==> config.mk <==
export PLATFORM = asap7
export DESIGN_NAME = fht_result_reader_flat
export DESIGN_NICKNAME = d
export VERILOG_FILES = /design/src/rtl/fht_result_reader_if.sv /design/src/rtl/fht_result_reader.sv /design/src/flat_wrapper.sv
export SDC_FILE = /design/constraint.sdc
export NUM_CORES = 1
export LEC_CHECK = 0
export BUFFER_PORTS_ARGS = -buffer_cell BUFx4_ASAP7_75t_R
export CORE_AREA = 1.5 1.5 17.1 17.3
export CORNER = BC
export CTS_CLUSTER_SIZE = 8
export DETAILED_ROUTE_END_ITERATION = 10
export DIE_AREA = 0 0 18.6 18.8
export PLACE_DENSITY = 0.78
export SYNTH_ARGS = -nofsm -noshare
export SYNTH_HDL_FRONTEND = slang
export SYNTH_SLANG_ARGS = --single-unit
==> constraint.sdc <==
# times in ps, capacitances in fF
create_clock -name iCLK -period 700 [get_ports iCLK]
set_input_delay 175 -clock iCLK [delete_from_list [all_inputs] [get_ports iCLK]]
set_output_delay 175 -clock iCLK [all_outputs]
set_load 2 [all_outputs]
==> src/rtl/fht_result_reader_if.sv <==
// ---------------------------------------------------------------------------
// fht_result_reader_if
//
// Purpose: valid/ready result stream between fht_result_reader and its
//          downstream consumer (UART, DMA, analysis logic).
//
// Signals:
//   oDATA   reader -> consumer  D_BIT    signed spectrum value
//   oINDEX  reader -> consumer  A_BIT+2  spectrum index of oDATA
//   oVALID  reader -> consumer  1        stream valid
//   oLAST   reader -> consumer  1        high with index N-1
//   iREADY  consumer -> reader  1        consumer ready
//
// Modports: master = reader side, slave = consumer side.
// ---------------------------------------------------------------------------
interface fht_result_reader_if #(
    parameter int D_BIT = 16,
    parameter int A_BIT = 8
);
    logic signed [D_BIT-1:0] oDATA;
    logic        [A_BIT+1:0] oINDEX;
    logic                    oVALID;
    logic                    oLAST;
    logic                    iREADY;

    modport master (output oDATA, output oINDEX, output oVALID, output oLAST,
                    input  iREADY);
    modport slave  (input  oDATA, input  oINDEX, input  oVALID, input  oLAST,
                    output iREADY);
endinterface

==> src/rtl/fht_result_reader.sv <==
// ---------------------------------------------------------------------------
// fht_result_reader
//
// Purpose: unloads a finished FHT frame from the four result RAM banks of
//          fht_top and streams the N points in natural index order.
//          A rising edge of iRDY starts a read-out; one shared address is
//          driven to all banks, the bank select is delayed by the RAM read
//          latency, and a small FIFO absorbs that latency so the stream can
//          stall without losing samples.
//
// Ports:
//   iCLK, iRESET         clock, synchronous active-low reset
//   iRDY                 fht_top oRDY; rise starts, fall mid-frame aborts
//   oADDR_RD_0..3        shared bank read address
//   iDATA_0..3           bank read data, valid RD_LAT clocks after address
//   strm (master)        oDATA / oINDEX / oVALID / oLAST / iREADY stream
//   oBUSY                high in READ or DRAIN
//   oDONE                one-cycle pulse after the last handshake
//   oABORT               one-cycle pulse when a read-out is cancelled
//
// Build option:
//   FHT_RD_BANK_BITREV_EN  bank select uses the two bank bits swapped, to
//                          undo the bit-reversed bank order used on load.
// ---------------------------------------------------------------------------
module fht_result_reader #(
    parameter int N      = 1024,
    parameter int D_BIT  = 16,
    parameter int A_BIT  = 8,
    parameter int RD_LAT = 2
) (
    input  logic                    iCLK,
    input  logic                    iRESET,
    input  logic                    iRDY,
    output logic        [A_BIT-1:0] oADDR_RD_0,
    output logic        [A_BIT-1:0] oADDR_RD_1,
    output logic        [A_BIT-1:0] oADDR_RD_2,
    output logic        [A_BIT-1:0] oADDR_RD_3,
    input  logic signed [D_BIT-1:0] iDATA_0,
    input  logic signed [D_BIT-1:0] iDATA_1,
    input  logic signed [D_BIT-1:0] iDATA_2,
    input  logic signed [D_BIT-1:0] iDATA_3,
    output logic                    oBUSY,
    output logic                    oDONE,
    output logic                    oABORT,
    fht_result_reader_if.master     strm
);

    localparam int FIFO_DEPTH = RD_LAT + 2;
    localparam int PW         = (FIFO_DEPTH > 1) ? $clog2(FIFO_DEPTH) : 1;
    localparam int CW         = $clog2(FIFO_DEPTH + RD_LAT + 2) + 1;
    localparam int IW         = A_BIT + 2;
    localparam logic [IW-1:0] LAST_IDX = IW'(N - 1);

    typedef enum logic [1:0] {S_IDLE, S_READ, S_DRAIN, S_DONE} state_t;

    typedef struct packed {
        logic signed [D_BIT-1:0] data;
        logic        [IW-1:0]    idx;
    } beat_t;

    state_t           state_q, state_d;
    logic             rdy_q, rdy_d;
    logic [IW-1:0]    cnt_q, cnt_d;
    logic [A_BIT-1:0] addr_q, addr_d;
    logic             abort_q, abort_d;

    // Read pipeline: stage 0 is set when an address is issued, stage RD_LAT
    // is the cycle in which the bank data for that address is on iDATA_x.
    logic [RD_LAT:0]  pipe_vld_q, pipe_vld_d;
    logic [IW-1:0]    pipe_idx_q [RD_LAT+1];
    logic [IW-1:0]    pipe_idx_d [RD_LAT+1];

    beat_t            fifo_mem_q [FIFO_DEPTH];
    logic [PW-1:0]    wr_ptr_q, wr_ptr_d;
    logic [PW-1:0]    rd_ptr_q, rd_ptr_d;
    logic [CW-1:0]    fifo_cnt_q, fifo_cnt_d;

    logic             rise;
    logic             issue;
    logic             push;
    logic             pop;
    logic [CW-1:0]    in_flight;
    logic [1:0]       cap_bank;
    beat_t            cap_beat;
    beat_t            head;

    function automatic logic [PW-1:0] ptr_next(input logic [PW-1:0] p);
        return (p == PW'(FIFO_DEPTH - 1)) ? '0 : p + PW'(1);
    endfunction

    // Bank of the sample whose data is arriving this cycle.
    always_comb begin
`ifdef FHT_RD_BANK_BITREV_EN
        cap_bank = {pipe_idx_q[RD_LAT][A_BIT], pipe_idx_q[RD_LAT][A_BIT+1]};
`else
        cap_bank = pipe_idx_q[RD_LAT][A_BIT+1:A_BIT];
`endif
        cap_beat.idx = pipe_idx_q[RD_LAT];
        case (cap_bank)
            2'd0:    cap_beat.data = iDATA_0;
            2'd1:    cap_beat.data = iDATA_1;
            2'd2:    cap_beat.data = iDATA_2;
            default: cap_beat.data = iDATA_3;
        endcase
    end

    assign head = fifo_mem_q[rd_ptr_q];
    assign push = pipe_vld_q[RD_LAT];
    assign pop  = (fifo_cnt_q != '0) && strm.iREADY;
    assign rise = iRDY && !rdy_q;

    always_comb begin
        // NOTE: every always_comb output gets a default first so no path
        // leaves it unassigned, which would otherwise infer a latch.
        state_d    = state_q;
        rdy_d      = iRDY;
        cnt_d      = cnt_q;
        addr_d     = addr_q;
        abort_d    = 1'b0;
        issue      = 1'b0;
        wr_ptr_d   = wr_ptr_q;
        rd_ptr_d   = rd_ptr_q;
        fifo_cnt_d = fifo_cnt_q;

        in_flight = '0;
        for (int i = 0; i <= RD_LAT; i++) begin
            in_flight = in_flight + CW'(pipe_vld_q[i]);
        end

        pipe_vld_d = {pipe_vld_q[RD_LAT-1:0], 1'b0};
        pipe_idx_d[0] = pipe_idx_q[0];
        for (int i = 1; i <= RD_LAT; i++) begin
            pipe_idx_d[i] = pipe_idx_q[i-1];
        end

        case (state_q)
            S_IDLE: begin
                cnt_d = '0;
                if (rise) state_d = S_READ;
            end
            S_READ: begin
                // Every issued address owns a FIFO slot from issue until it
                // is popped; a slot freed by this cycle's pop counts as free,
                // which is what sustains one sample per clock.
                issue = (fifo_cnt_q + in_flight) < (CW'(FIFO_DEPTH) + CW'(pop));
                if (issue) begin
                    addr_d        = cnt_q[A_BIT-1:0];
                    pipe_vld_d[0] = 1'b1;
                    pipe_idx_d[0] = cnt_q;
                    if (cnt_q == LAST_IDX) state_d = S_DRAIN;
                    else                   cnt_d   = cnt_q + IW'(1);
                end
            end
            S_DRAIN: begin
                if (pop && head.idx == LAST_IDX) state_d = S_DONE;
            end
            default: begin
                cnt_d   = '0;
                state_d = S_IDLE;
            end
        endcase

        if (push) wr_ptr_d = ptr_next(wr_ptr_q);
        if (pop)  rd_ptr_d = ptr_next(rd_ptr_q);
        fifo_cnt_d = fifo_cnt_q + CW'(push) - CW'(pop);

        // A falling iRDY mid-frame means fht_top has started a new frame and
        // overwrites the banks: drop everything queued or in flight.
        if ((state_q == S_READ || state_q == S_DRAIN) && !iRDY) begin
            state_d    = S_IDLE;
            cnt_d      = '0;
            abort_d    = 1'b1;
            pipe_vld_d = '0;
            wr_ptr_d   = '0;
            rd_ptr_d   = '0;
            fifo_cnt_d = '0;
        end
    end

    // NOTE: sequential state uses non-blocking assignments only, and the
    // reset is sampled on the clock edge rather than in the sensitivity list.
    always_ff @(posedge iCLK) begin
        if (!iRESET) begin
            state_q    <= S_IDLE;
            rdy_q      <= 1'b1;
            cnt_q      <= '0;
            addr_q     <= '0;
            abort_q    <= 1'b0;
            pipe_vld_q <= '0;
            wr_ptr_q   <= '0;
            rd_ptr_q   <= '0;
            fifo_cnt_q <= '0;
            for (int i = 0; i <= RD_LAT; i++) pipe_idx_q[i] <= '0;
        end else begin
            state_q    <= state_d;
            rdy_q      <= rdy_d;
            cnt_q      <= cnt_d;
            addr_q     <= addr_d;
            abort_q    <= abort_d;
            pipe_vld_q <= pipe_vld_d;
            wr_ptr_q   <= wr_ptr_d;
            rd_ptr_q   <= rd_ptr_d;
            fifo_cnt_q <= fifo_cnt_d;
            for (int i = 0; i <= RD_LAT; i++) pipe_idx_q[i] <= pipe_idx_d[i];
        end
    end

    // NOTE: FIFO storage is deliberately not reset; an empty FIFO never
    // exposes its contents because the stream outputs are gated by valid.
    always_ff @(posedge iCLK) begin
        if (push) fifo_mem_q[wr_ptr_q] <= cap_beat;
    end

    assign strm.oVALID = (fifo_cnt_q != '0);
    assign strm.oDATA  = strm.oVALID ? head.data : '0;
    assign strm.oINDEX = strm.oVALID ? head.idx  : '0;
    assign strm.oLAST  = strm.oVALID && (head.idx == LAST_IDX);

    assign oADDR_RD_0 = addr_q;
    assign oADDR_RD_1 = addr_q;
    assign oADDR_RD_2 = addr_q;
    assign oADDR_RD_3 = addr_q;

    assign oBUSY  = (state_q == S_READ) || (state_q == S_DRAIN);
    assign oDONE  = (state_q == S_DONE);
    assign oABORT = abort_q;

endmodule

==> src/flat_wrapper.sv <==
// flat-port wrapper written by rule: the top's interface ports become plain ports
module fht_result_reader_flat 
#(
    parameter int N      = 1024,
    parameter int D_BIT  = 16,
    parameter int A_BIT  = 8,
    parameter int RD_LAT = 2
)
  (iCLK, iRESET, iRDY, oADDR_RD_0, oADDR_RD_1, oADDR_RD_2, oADDR_RD_3, iDATA_0, iDATA_1, iDATA_2, iDATA_3, oBUSY, oDONE, oABORT, strm_oDATA, strm_oINDEX, strm_oVALID, strm_oLAST, strm_iREADY);
  fht_result_reader_if #(.D_BIT(D_BIT), .A_BIT(A_BIT)) strm_i ();
  input  logic iCLK;
  input  logic iRESET;
  input  logic iRDY;
  output logic        [A_BIT-1:0] oADDR_RD_0;
  output logic        [A_BIT-1:0] oADDR_RD_1;
  output logic        [A_BIT-1:0] oADDR_RD_2;
  output logic        [A_BIT-1:0] oADDR_RD_3;
  input  logic signed [D_BIT-1:0] iDATA_0;
  input  logic signed [D_BIT-1:0] iDATA_1;
  input  logic signed [D_BIT-1:0] iDATA_2;
  input  logic signed [D_BIT-1:0] iDATA_3;
  output logic oBUSY;
  output logic oDONE;
  output logic oABORT;
  output wire logic [$bits(strm_i.oDATA)-1:0] strm_oDATA;
  output wire logic [$bits(strm_i.oINDEX)-1:0] strm_oINDEX;
  output wire logic [$bits(strm_i.oVALID)-1:0] strm_oVALID;
  output wire logic [$bits(strm_i.oLAST)-1:0] strm_oLAST;
  input wire logic [$bits(strm_i.iREADY)-1:0] strm_iREADY;
  assign strm_oDATA = strm_i.oDATA;
  assign strm_oINDEX = strm_i.oINDEX;
  assign strm_oVALID = strm_i.oVALID;
  assign strm_oLAST = strm_i.oLAST;
  assign strm_i.iREADY = strm_iREADY;
  fht_result_reader #(.N(N), .D_BIT(D_BIT), .A_BIT(A_BIT), .RD_LAT(RD_LAT)) u_core (.iCLK(iCLK), .iRESET(iRESET), .iRDY(iRDY), .oADDR_RD_0(oADDR_RD_0), .oADDR_RD_1(oADDR_RD_1), .oADDR_RD_2(oADDR_RD_2), .oADDR_RD_3(oADDR_RD_3), .iDATA_0(iDATA_0), .iDATA_1(iDATA_1), .iDATA_2(iDATA_2), .iDATA_3(iDATA_3), .oBUSY(oBUSY), .oDONE(oDONE), .oABORT(oABORT), .strm(strm_i));
endmodule
; Word-level counts from Yosys, hierarchy flattened
; Memory sizes are Yosys's and may differ from the RTL's. A register that Yosys moved wholly into a read port is not among the register bits.
; Cells that the tools add are included.
[classes]
n_addsub = 9
n_lt_le_gt_ge = 1
n_eq_ne = 14
n_mux = 26
n_bitwise = 6
n_reduce_logical = 16
[ops]
columns = op, count
row1 = $mux W10, 8
row2 = $pmux W16 S3, 1
row3 = $eq A10 B10 Y1 const B, 2
row4 = $pmux W10 S2, 1
row5 = $mux W16, 1
row6 = $mux W2, 8
row7 = $add A10 B1 Y10 const B, 1
row8 = $eq A2 B2 Y1 const B, 5
row9 = $add A4 B1 Y4, 2
row10 = $ne A2 B1 Y1 const B, 4
row11 = $mux W1, 6
row12 = $pmux W2 S3, 1
row13 = $logic_and A1 B1 Y1, 5
row14 = $add A2 B1 Y2 const B, 2
row15 = $add A3 B1 Y4 const A, 1
row16 = $add A4 B4 Y4, 1
row17 = $eq A2 B1 Y1 const B, 2
row18 = $logic_not A2 Y1, 2
row19 = $lt A4 B4 Y1, 1
row20 = $reduce_and A4 Y1, 1
row21 = $reduce_bool A4 Y1, 1
row22 = $sub A4 B1 Y4, 1
row23 = $not A1 Y1, 3
row24 = $or A1 B1 Y1, 3
row25 = 8 further kinds, 9
[word_totals]
ff_bits = 33
ramBits = 134
in_bits = 68
output_inout_bits = 63
wordCells = 84
n_memories = 2
[mem_list]
columns = memory, words, word_bits, rd, rd_clocked_by_memory_dff, wr, line_no
row1 = u_core.fifo_mem_q, 4, 26, 1, 1, 1, fht_result_reader.sv:73  ; beat_t fifo_mem_q [FIFO_DEPTH];
row2 = u_core.pipe_idx_q, 3, 10, 3, 0, 3, fht_result_reader.sv:70  ; logic [IW-1:0] pipe_idx_q [RD_LAT+1];

; Depth between registers and ports, before layout
; Gate-level depths: netlist of run 1.
[depth]
ltp_word = 7
depth_mapped = 11
ltp_nobuf = 8

; Worst setup path before layout of run 1
; No wires, ideal clock.
[synth_path]
path_type = flip-flop to output port
start = register with a tool-made name
end = output strm_oLAST
arrival_ps = 200.5
required_ps = 525.0
setup_slack_ps = 324.5
path_stages_with_launch = 9
path_buffers = 2
cell_sequence = DFFHQNx1 BUFx2 BUFx2 NAND2x1 OA211x2 OA22x2 AND5x1 AND5x1 AND2x2
[synth_rtl]
columns = element, line_no
row1 = "end, declared", flat_wrapper.sv:28  ; output wire logic [$bits(strm_i.oLAST)-1:0] strm_oLAST;

==> results of run 1 <==
-- metrics by stage --
stage / utilization, % / hold slack (ps) / cell area, µm²
after detailed placement: 52.8 / 33.1 / 129
after global placement: 52.8 / 33.0 / 129
after CTS: 55.7 / 31.9 / 136
after floorplan: - / 32.7 / 119
final: 55.7 / 30.0 / 136
after global routing: 55.7 / 31.8 / 136
-- layer usage --
layer / up-vias / part of all wire [%] / track usage [%]
M7: - / 0 / 0
M6: 0 / 0 / 0
M5: 2 / 6.2 / 2.87
M4: 123 / 8.4 / 2.29
M3: 362 / 48 / 15.4
M2: 4210 / 37 / 17.2
M1: 3249 / - / -
-- cell usage in the layout (no fill, tap or decap), drive strengths merged --
cell type  Yosys  layout
NOR3           8       8
OA22           1       1
OR5            2       2
OAI21          4       4
XOR2           4       4
INV          117     122
AND3           9       9
FA             3       3
NOR2          77      77
AND2          74      74
DFFHQN       161     161
XNOR2          3       3
CKINVDC        0       3
AND5           2       2
OR3           23      23
OA21          47      47
BUF          100     156
OA31           7       7
OR4            6       6
AND4           4       4
NAND2        116     116
OR2           10      10
AO32           1       1
AOI211         2       2
AOI21         25      25
OA211         87      87
AO21          84      84
-- sequential cells by signal (all words and copies together) (netlist names), named ones only --
signal             flops
u_core.rd_ptr_q        2
u_core.wr_ptr_q        2
u_core.oABORT          1
u_core.pipe_idx_q     23
u_core.cnt_q          10
u_core.state_q         2
u_core.rdy_q           1
u_core.fifo_mem_q    104
u_core.fifo_cnt_q      4
u_core.pipe_vld_q      3
u_core.oADDR_RD_0      7
-- report_power, final --
part           internal [mW]  switching (mW)
registers              0.375          0.0264
logic                  0.160           0.117
clock network          0.235           0.148
-- layout make-up --
cell class	instances	area, µm²
tap	116	3.38
inverter	117	5.12
clock inverter	8	1.47
clock buffer	24	5.54
timing repair buffer	132	13.4
fill	1197	108
multi-input combinational	599	59.7
sequential	161	47.0
-- logic make-up (layout without fill, tap and decap cells) --
logic type / after synthesis / in the layout / synth area share [%]
AO/OA/AOI/OAI: 258 / 258 / 23.3
XOR/XNOR: 7 / 7 / 0.940
adder cells (fa/ha/maj): 3 / 3 / 0.513
buffers and inverters: 217 / 281 / 10.7
flip-flops: 161 / 161 / 39.3
AND/OR/NAND/NOR: 331 / 331 / 25.2
-- worst max path at each step --
stage               depth (start not counted)    endpoint       from  slack, ps
detailed placement                          7  strm_oLAST  flip-flop        202
floorplan                                   8  strm_oLAST  flip-flop        325
global route                                7  strm_oLAST  flip-flop        118
CTS                                         7  strm_oLAST  flip-flop        132
finish                                      7  strm_oLAST  flip-flop        134
global placement                            7  strm_oLAST  flip-flop        202
==> metrics, run 1 <==
status finished clean; cts hold-fix bufs 0; P per Cell Area 7830 mW/mm²; RR Endpoint u_core.oADDR_RD_0[3]$_SDFFE_PN0P_; M3 routed WL 1070 µm; Fin Clk Skew 4.90 ps; synth unique cells 34; DRT Wirelength 2230 µm; vias in the first global route 7,426; Synth Flop Type DFFHQNx1; DR pass1 iterations 4; YS warnings 2; LEAKAGE 93.4 nW; global placer's final weighted congestion 0.521; Final Hold Fails 0; # nets final 1,099; Worst Setup Path Type flip-flop to output pin; Worst EP arrival roughly 390 ps; Slew Limit Fails 0; DIE AREA about 350 µm²; RR Startpoint u_core.pipe_vld_q[2]$_SDFF_PP0_; mapped cell area 119 µm²; Placed Cells 1,125; Max-slew headroom between 10% and 20%; Layout area overhead 13.5%; Core Region approximately 240 µm²; global-route wire length before repair 3520 µm; fin crit share between 80% and 90%; Vias/cell 6.87; share of cells above drive strength 1 38.9%; GR Overflow Total 0; Initial Util between 40% and 50%; M2 Routed Length 833 µm; Gate Count Post-Synth approximately 1,000; Worst setup SP type flip-flop; wire per inst 1.93 µm; non-filler cells, final 1,157; hold path start u_core.pipe_idx_q[0][15]$_SDFF_PN0_; CTS tree done; remaining antenna violation count after routing 0; gr usage total 7.73%; routed vias 7,946; pre-CTS WS between 200 and 250 ps; WHS Path Cells 1; post-layout min period 566 ps; Critical Path Slowest Stage Cell DFFHQNx1; top-area cell type share of the netlist area between 30 and 40%; critical path's top delay family buffers and inverters; Setup violations, final 0; post-route setup TNS 0 ps; Setup crit end kind output pin; most frequent CP cell AND5x1; dpl hpwl 1580 µm; Rows 58; Post-CTS Setup Bufs 0; FMAX 1770 MHz; Worst Path Required 525 ps; CTS buffer count 17; Buffers & Inverters on Critical Path 2; Worst Hold End u_core.pipe_idx_q[0][25]$_SDFF_PN0_; Ports 131; wire length on M4 between 150 and 200 µm; post_cts resized 0; most common cell in the netlist DFFHQNx1; Residual DRC 0; clock sink count 161; cell count of the worst reg-to-reg path 8; register area share after synthesis 39.3%; total power 1.06 mW; Worst Tran Pin Value 260 ps; Worst-Skew Late Latency around 63 ps; antenna cells 0; asr flop ratio synth 0%; crit-path cells INVx1, OA211x2, OA22x2, AND5x1, AND5x1, AND2x2, BUFx4; number of synthesized register bits 161; pin count of the biggest net entering global routing 69; Synth Net Count 1,048; top cells by count, synth DFFHQNx1 (161), INVx1 (117), NAND2x1 (116), BUFx2 (90), OA211x2 (87); final worst slack 134 ps; max_cap viols 0; Hold Path Class flip-flop to flip-flop; critical path's largest stage delay approximately 91 ps; Clock Path Buffers 2; reg2reg setup slack about 290 ps; Die W about 19 µm; CTS H-tree lvls 4; area leader, netlist DFFHQNx1; clock-pin slew on the worst setup and hold paths 15 ps; unrepaired setup endpoints after global routing false; die height 18.8 µm; Crit Path Max Fanout 27; PortBufs 130; VDD IR max 3.23 mV; Clock Tree Root BUFx4; syn_area_per_cell 0.122 µm²; initial DRC count roughly 260; largest cells by area after synthesis DFFHQNx1 (39%), NAND2x1 (8.5%), OA211x2 (8.5%), AO21x1 (6.2%), NOR2x1 (5.6%)
Note: power is estimated with default switching activity, not from simulation.
==> run 2, diff against run 1 <==
clock period = 595 ps   (was 700 ps; I/O delays follow)
==> run 2 against run 1 <==
- clock power grew 11%
- first-iteration DRC count shrank 16%
- flip-flop and latch count is the same
- critical path depth grew 1
- power grew 15%
- setup slack lost 29 ps
- register-to-register slack lost 110 ps
- wire length grew 2.7%
- final area shrank 0.61%
- critical endpoint unchanged
==> metrics, run 2 (synthesized netlist as in run 1, its figures left out) <==
biggest regs u_core.fifo_mem_q (104), u_core.pipe_idx_q (23), u_core.cnt_q (10); post_cts resized 0; share of power burned in registers about 38%; Die W 18.6 µm; RR Endpoint u_core.oADDR_RD_0[5]$_SDFFE_PN0P_; clock-pin slew on the worst setup and hold paths 12 ps; Clock power frac about a third; CTS buffer count 17; routed vias ~8,000; leading cell type in the layout, fill and taps excluded DFFHQNx1; pre-CTS WS between 150 and 200 ps; LEAKAGE between 90 and 100 nW; RR Startpoint u_core.pipe_vld_q[2]$_SDFF_PP0_; hold path start u_core.pipe_idx_q[0][15]$_SDFF_PN0_; remaining antenna violation count after routing 0; CTS tree done; Post-CTS Setup Bufs 0; clock sink count 161; wire per inst 1.98 µm; max_cap viols 0; global-route wire length before repair 3600 µm; switching part of the total approximately 28%; Residual DRC 0; Worst Hold End u_core.pipe_idx_q[0][25]$_SDFF_PN0_; Clock Tree Root BUFx4; Core Region 244 µm²; gr usage total 7.95%; VDD IR max 3.11 mV; register area 47.0 µm²; DR pass1 iterations 4; Setup violations, final 0; DRT Wirelength roughly 2300 µm; total power 1.23 mW; FMAX 2040 MHz; die height 18.8 µm; internal power 0.886 mW; fin crit share 82.3%; vias in the first global route 7,527; Hold Path Class flip-flop to flip-flop; final worst slack about 110 ps; Crit Path Max Fanout 27; Slew Limit Fails 0; Worst-Skew Late Latency 63 ps; dpl hpwl 1610 µm; Worst EP arrival 341 ps; cell count of the worst reg-to-reg path 8; Worst setup SP type flip-flop; post-route setup TNS 0 ps; Clock Path Buffers 2; global placer's final weighted congestion 0.539; Fillers 1,254; # nets final 1,100; Worst Tran Pin Value 259 ps; unrepaired setup endpoints after global routing false; Max-slew headroom 19.0%; P per Cell Area 9090 mW/mm²; combinational share of power 27.5%; Rows between 50 and 60; antenna cells 0; post-layout min period 490 ps; Vias/cell 6.96; CTS H-tree lvls 4; GR Overflow Total 0; DIE AREA 350 µm²; Multi-input gate area 59.7 µm²; Switching Power 0.339 mW; max reg flops 104; WHS Path Cells 1; Initial Util just under 50%; pin count of the biggest net entering global routing 69; Layout area overhead 12.8%; initial DRC count 220; status finished clean; Fin Clk Skew 5.26 ps; PortBufs 130; Ports 131; commonest non-fill, non-tap cells in the layout DFFHQNx1 (159), BUFx4 (131), INVx1 (117); largest register by flop count u_core.fifo_mem_q; cts hold-fix bufs 0; share of cells above drive strength 1 between 30 and 40%; Worst Path Required 446 ps; Setup crit end kind output pin; Worst Setup Path Type flip-flop to output pin; reg2reg setup slack ~180 ps; Final Hold Fails 0
run 2: changes by cell type in the layout (fill, tap and decap cells not counted):
cell          change
INVx3             +1
CKINVDCx6p67      -1
BUFx24            -1
BUFx4f            +1
BUFx3             +1
CKINVDCx5p33      -1
run 2: cell type report:
type,count,share of cell area [%]
Tap cell,116,2.51
Clock inverter,7,0.649
Clock buffer,24,3.87
Sequential cell,161,34.9
Inverter,117,3.80
Multi-Input combinational cell,599,44.3
Timing Repair Buffer,133,10.0
run 2: critical path, cell delays in order, from the launching register on:
cell and delay, ps:
DFFHQNx1 34, BUFx3 28, INVx1 60, OA211x2 29, OA22x2 18, AND5x1 30, AND5x1 35, AND2x2 18
BUFx4 19
run 2: power by group through the flow:
stage / sequential (mW) / combinational (mW) / clock, mW
floorplan: 0.469 / 0.259 / 0
global placement: 0.478 / 0.336 / 0
detailed placement: 0.479 / 0.338 / 0
CTS: 0.466 / 0.339 / 0.424
global route: 0.466 / 0.352 / 0.438
finish: 0.465 / 0.336 / 0.424
run 2: routing by layer:
metal	vias up	track usage [%]	routed length, µm
M2	4298	17.5	882
M3	382	15.9	1110
M4	123	2.45	172
M1	3251	-	-
M6	0	0	0
M5	0	3.02	131
M7	-	0	0
run 2: worst max path at each step:
stage                       to  slack [ps]  cells past startpoint
floorplan           strm_oLAST         246                      8
global placement    strm_oLAST         173                      8
detailed placement  strm_oLAST         173                      8
CTS                 strm_oLAST         105                      8
global route        strm_oLAST          90                      8
finish              strm_oLAST         105                      8
run 2: per-stage QoR:
step	area [µm²]	std cells	hold WS (ps)	utilization (%)
after floorplan	119	977	32.7	-
after global placement	129	1126	33.1	52.8
after detailed placement	129	1126	33.3	52.8
after CTS	135	1157	31.6	55.3
after global routing	135	1157	31.9	55.3
final	135	1157	31.3	55.3
==> run 3, diff against run 2 <==
clock period = 480 ps   (was 595 ps; I/O delays follow)
==> run 3 against run 2 <==
- count of clock-buffer cells in the layout down 2
- register-to-register slack worse by 68 ps
- final cell count up 0.43%
- utilization up 0.64 points
- global-route usage about the same
- critical path depth down 1
- sequential share of layout area down 0.40 points
- largest cell class unchanged
==> metrics, run 3 (synthesized netlist as in run 1, its figures left out) <==
dpl hpwl roughly 1600 µm; Setup violations, final 0; status finished clean; clock sink count 161; DR pass1 iterations 4; Rows 58; largest register by flop count u_core.fifo_mem_q; max_cap viols 0; CTS buffer count 17; Post-CTS Setup Bufs 0; Worst-Skew Late Latency between 60 and 70 ps; unrepaired setup endpoints after global routing false; leading cell type in the layout, fill and taps excluded DFFHQNx1; internal power 1.11 mW; RR Startpoint u_core.pipe_vld_q[2]$_SDFF_PP0_; GR Overflow Total 0; Multi-input gate area a little under 60 µm²; DRT Wirelength 2310 µm; fin crit share 93.5%; Fin Clk Skew 4.49 ps; Clock Path Buffers 2; combinational share of power 26.9%; CTS tree done; Worst Tran Pin Value about 220 ps; post-layout min period 449 ps; max reg flops 104; share of power burned in registers 37.0%; post_cts resized 0; register area 47.0 µm²; Core Region 244 µm²; post-route setup TNS 0 ps; critical path's largest stage delay 88 ps; Switching Power 0.441 mW; Worst EP arrival 329 ps; gr usage total about 8%; commonest non-fill, non-tap cells in the layout DFFHQNx1 (159), BUFx4 (131), INVx1 (117); Worst Setup Path Type flip-flop to output pin; Critical Path Slowest Stage Cell DFFHQNx2; CTS H-tree lvls 4; switching part of the total 28.3%; die height 18.8 µm; reg2reg setup slack about 110 ps; vias in the first global route 7,359; Worst Path Required roughly 360 ps; VDD IR max between 4 and 5 mV; cts hold-fix bufs 0; Slew Limit Fails 0; routed vias 8,045; PortBufs 130; antenna cells 0; Clock power frac a little over a third; remaining antenna violation count after routing 0; Setup crit end kind output pin; Fillers 1,225; share of cells above drive strength 1 approximately two fifths; Max-slew headroom a little under a third; initial DRC count 245; DIE AREA 350 µm²; Clock Tree Root BUFx4; total power 1.55 mW; Worst setup SP type flip-flop; Final Hold Fails 0; Ports 131; Crit Path Max Fanout 38; FMAX 2230 MHz; global-route wire length before repair 3600 µm; P per Cell Area 11,400 mW/mm²; wire per inst 1.99 µm; Vias/cell between 6 and 7; LEAKAGE roughly 94 nW; crit-path cells NAND2x1, OA211x2, OA22x2, AND5x1, AND5x1, AND2x2, BUFx4; Die W about 19 µm; Layout area overhead 14.1%; Initial Util roughly 49%; clock-pin slew on the worst setup and hold paths 14 ps; # nets final between 1,000 and 1,500; Residual DRC 0; global placer's final weighted congestion between 0.5 and 0.6; most frequent CP cell AND5x1; hold path start u_core.pipe_idx_q[0][17]$_SDFF_PN0_; biggest regs u_core.fifo_mem_q (104), u_core.pipe_idx_q (23), u_core.cnt_q (10); pin count of the biggest net entering global routing 69; Hold Path Class flip-flop to flip-flop
[run 3: area by class of cell]
class	count	area share, %
Clock buffer	22	3.84
Tap cell	116	2.48
Inverter	117	3.75
Multi-Input combinational cell	599	43.8
Timing Repair Buffer	137	10.2
Sequential cell	161	34.5
Clock inverter	10	1.48
[run 3: through the flow]
stage / util (%) / worst slack [ps] / cell area [µm²] / hold slack [ps] / std cells
6_report: 56.0 / 31.4 / 136 / 30.4 / 1162
5_1_grt: 56.0 / 19.9 / 136 / 31.8 / 1162
4_1_cts: 56.0 / 34.2 / 136 / 30.3 / 1162
3_5_place_dp: 53.0 / 101 / 129 / 33.1 / 1130
3_3_place_gp: 53.0 / 104 / 129 / 32.9 / 1130
2_1_floorplan: - / 157 / 119 / 32.7 / 977
[run 3: worst max-delay path, delay by kind of cell (launching register included)]
| family | cells | cell delay, ps |
|---|---|---|
| DFF | 1 | 88 |
| and+or+nand+nor | 4 | 108 |
| AOI/OAI and AO/OA | 2 | 41 |
| buffers and inverters | 1 | 19 |
[run 3: final timing paths]
path / endpoint / depth (start not counted)
max: strm_oLAST / 7
min: u_core.pipe_idx_q[0][27]$_SDFF_PN0_ / 1
max reg2reg: u_core.state_q[0]$_SDFFE_PP0P_ / 9
min reg2reg: u_core.pipe_idx_q[0][27]$_SDFF_PN0_ / 1
[run 3: power groups by stage]
stage                     clock, mW  combinational [mW]  sequential [mW]
after global routing          0.580               0.438            0.577
after detailed placement          0               0.422            0.593
after global placement            0               0.420            0.592
after CTS                     0.563               0.423            0.576
final                         0.561               0.418            0.576
after floorplan                   0               0.320            0.581
[run 3: per-layer routing]
layer  wire [µm]  global-route usage, %  part of all wire (%)  vias up
M7             0                      0                     0        -
M6             0                      0                     0        0
M5           120                   2.67                   5.2        0
M4           195                   2.43                   8.4      115
M3          1130                   16.0                    49      416
M2           868                   17.9                    38     4255
M1             -                      -                     -     3259
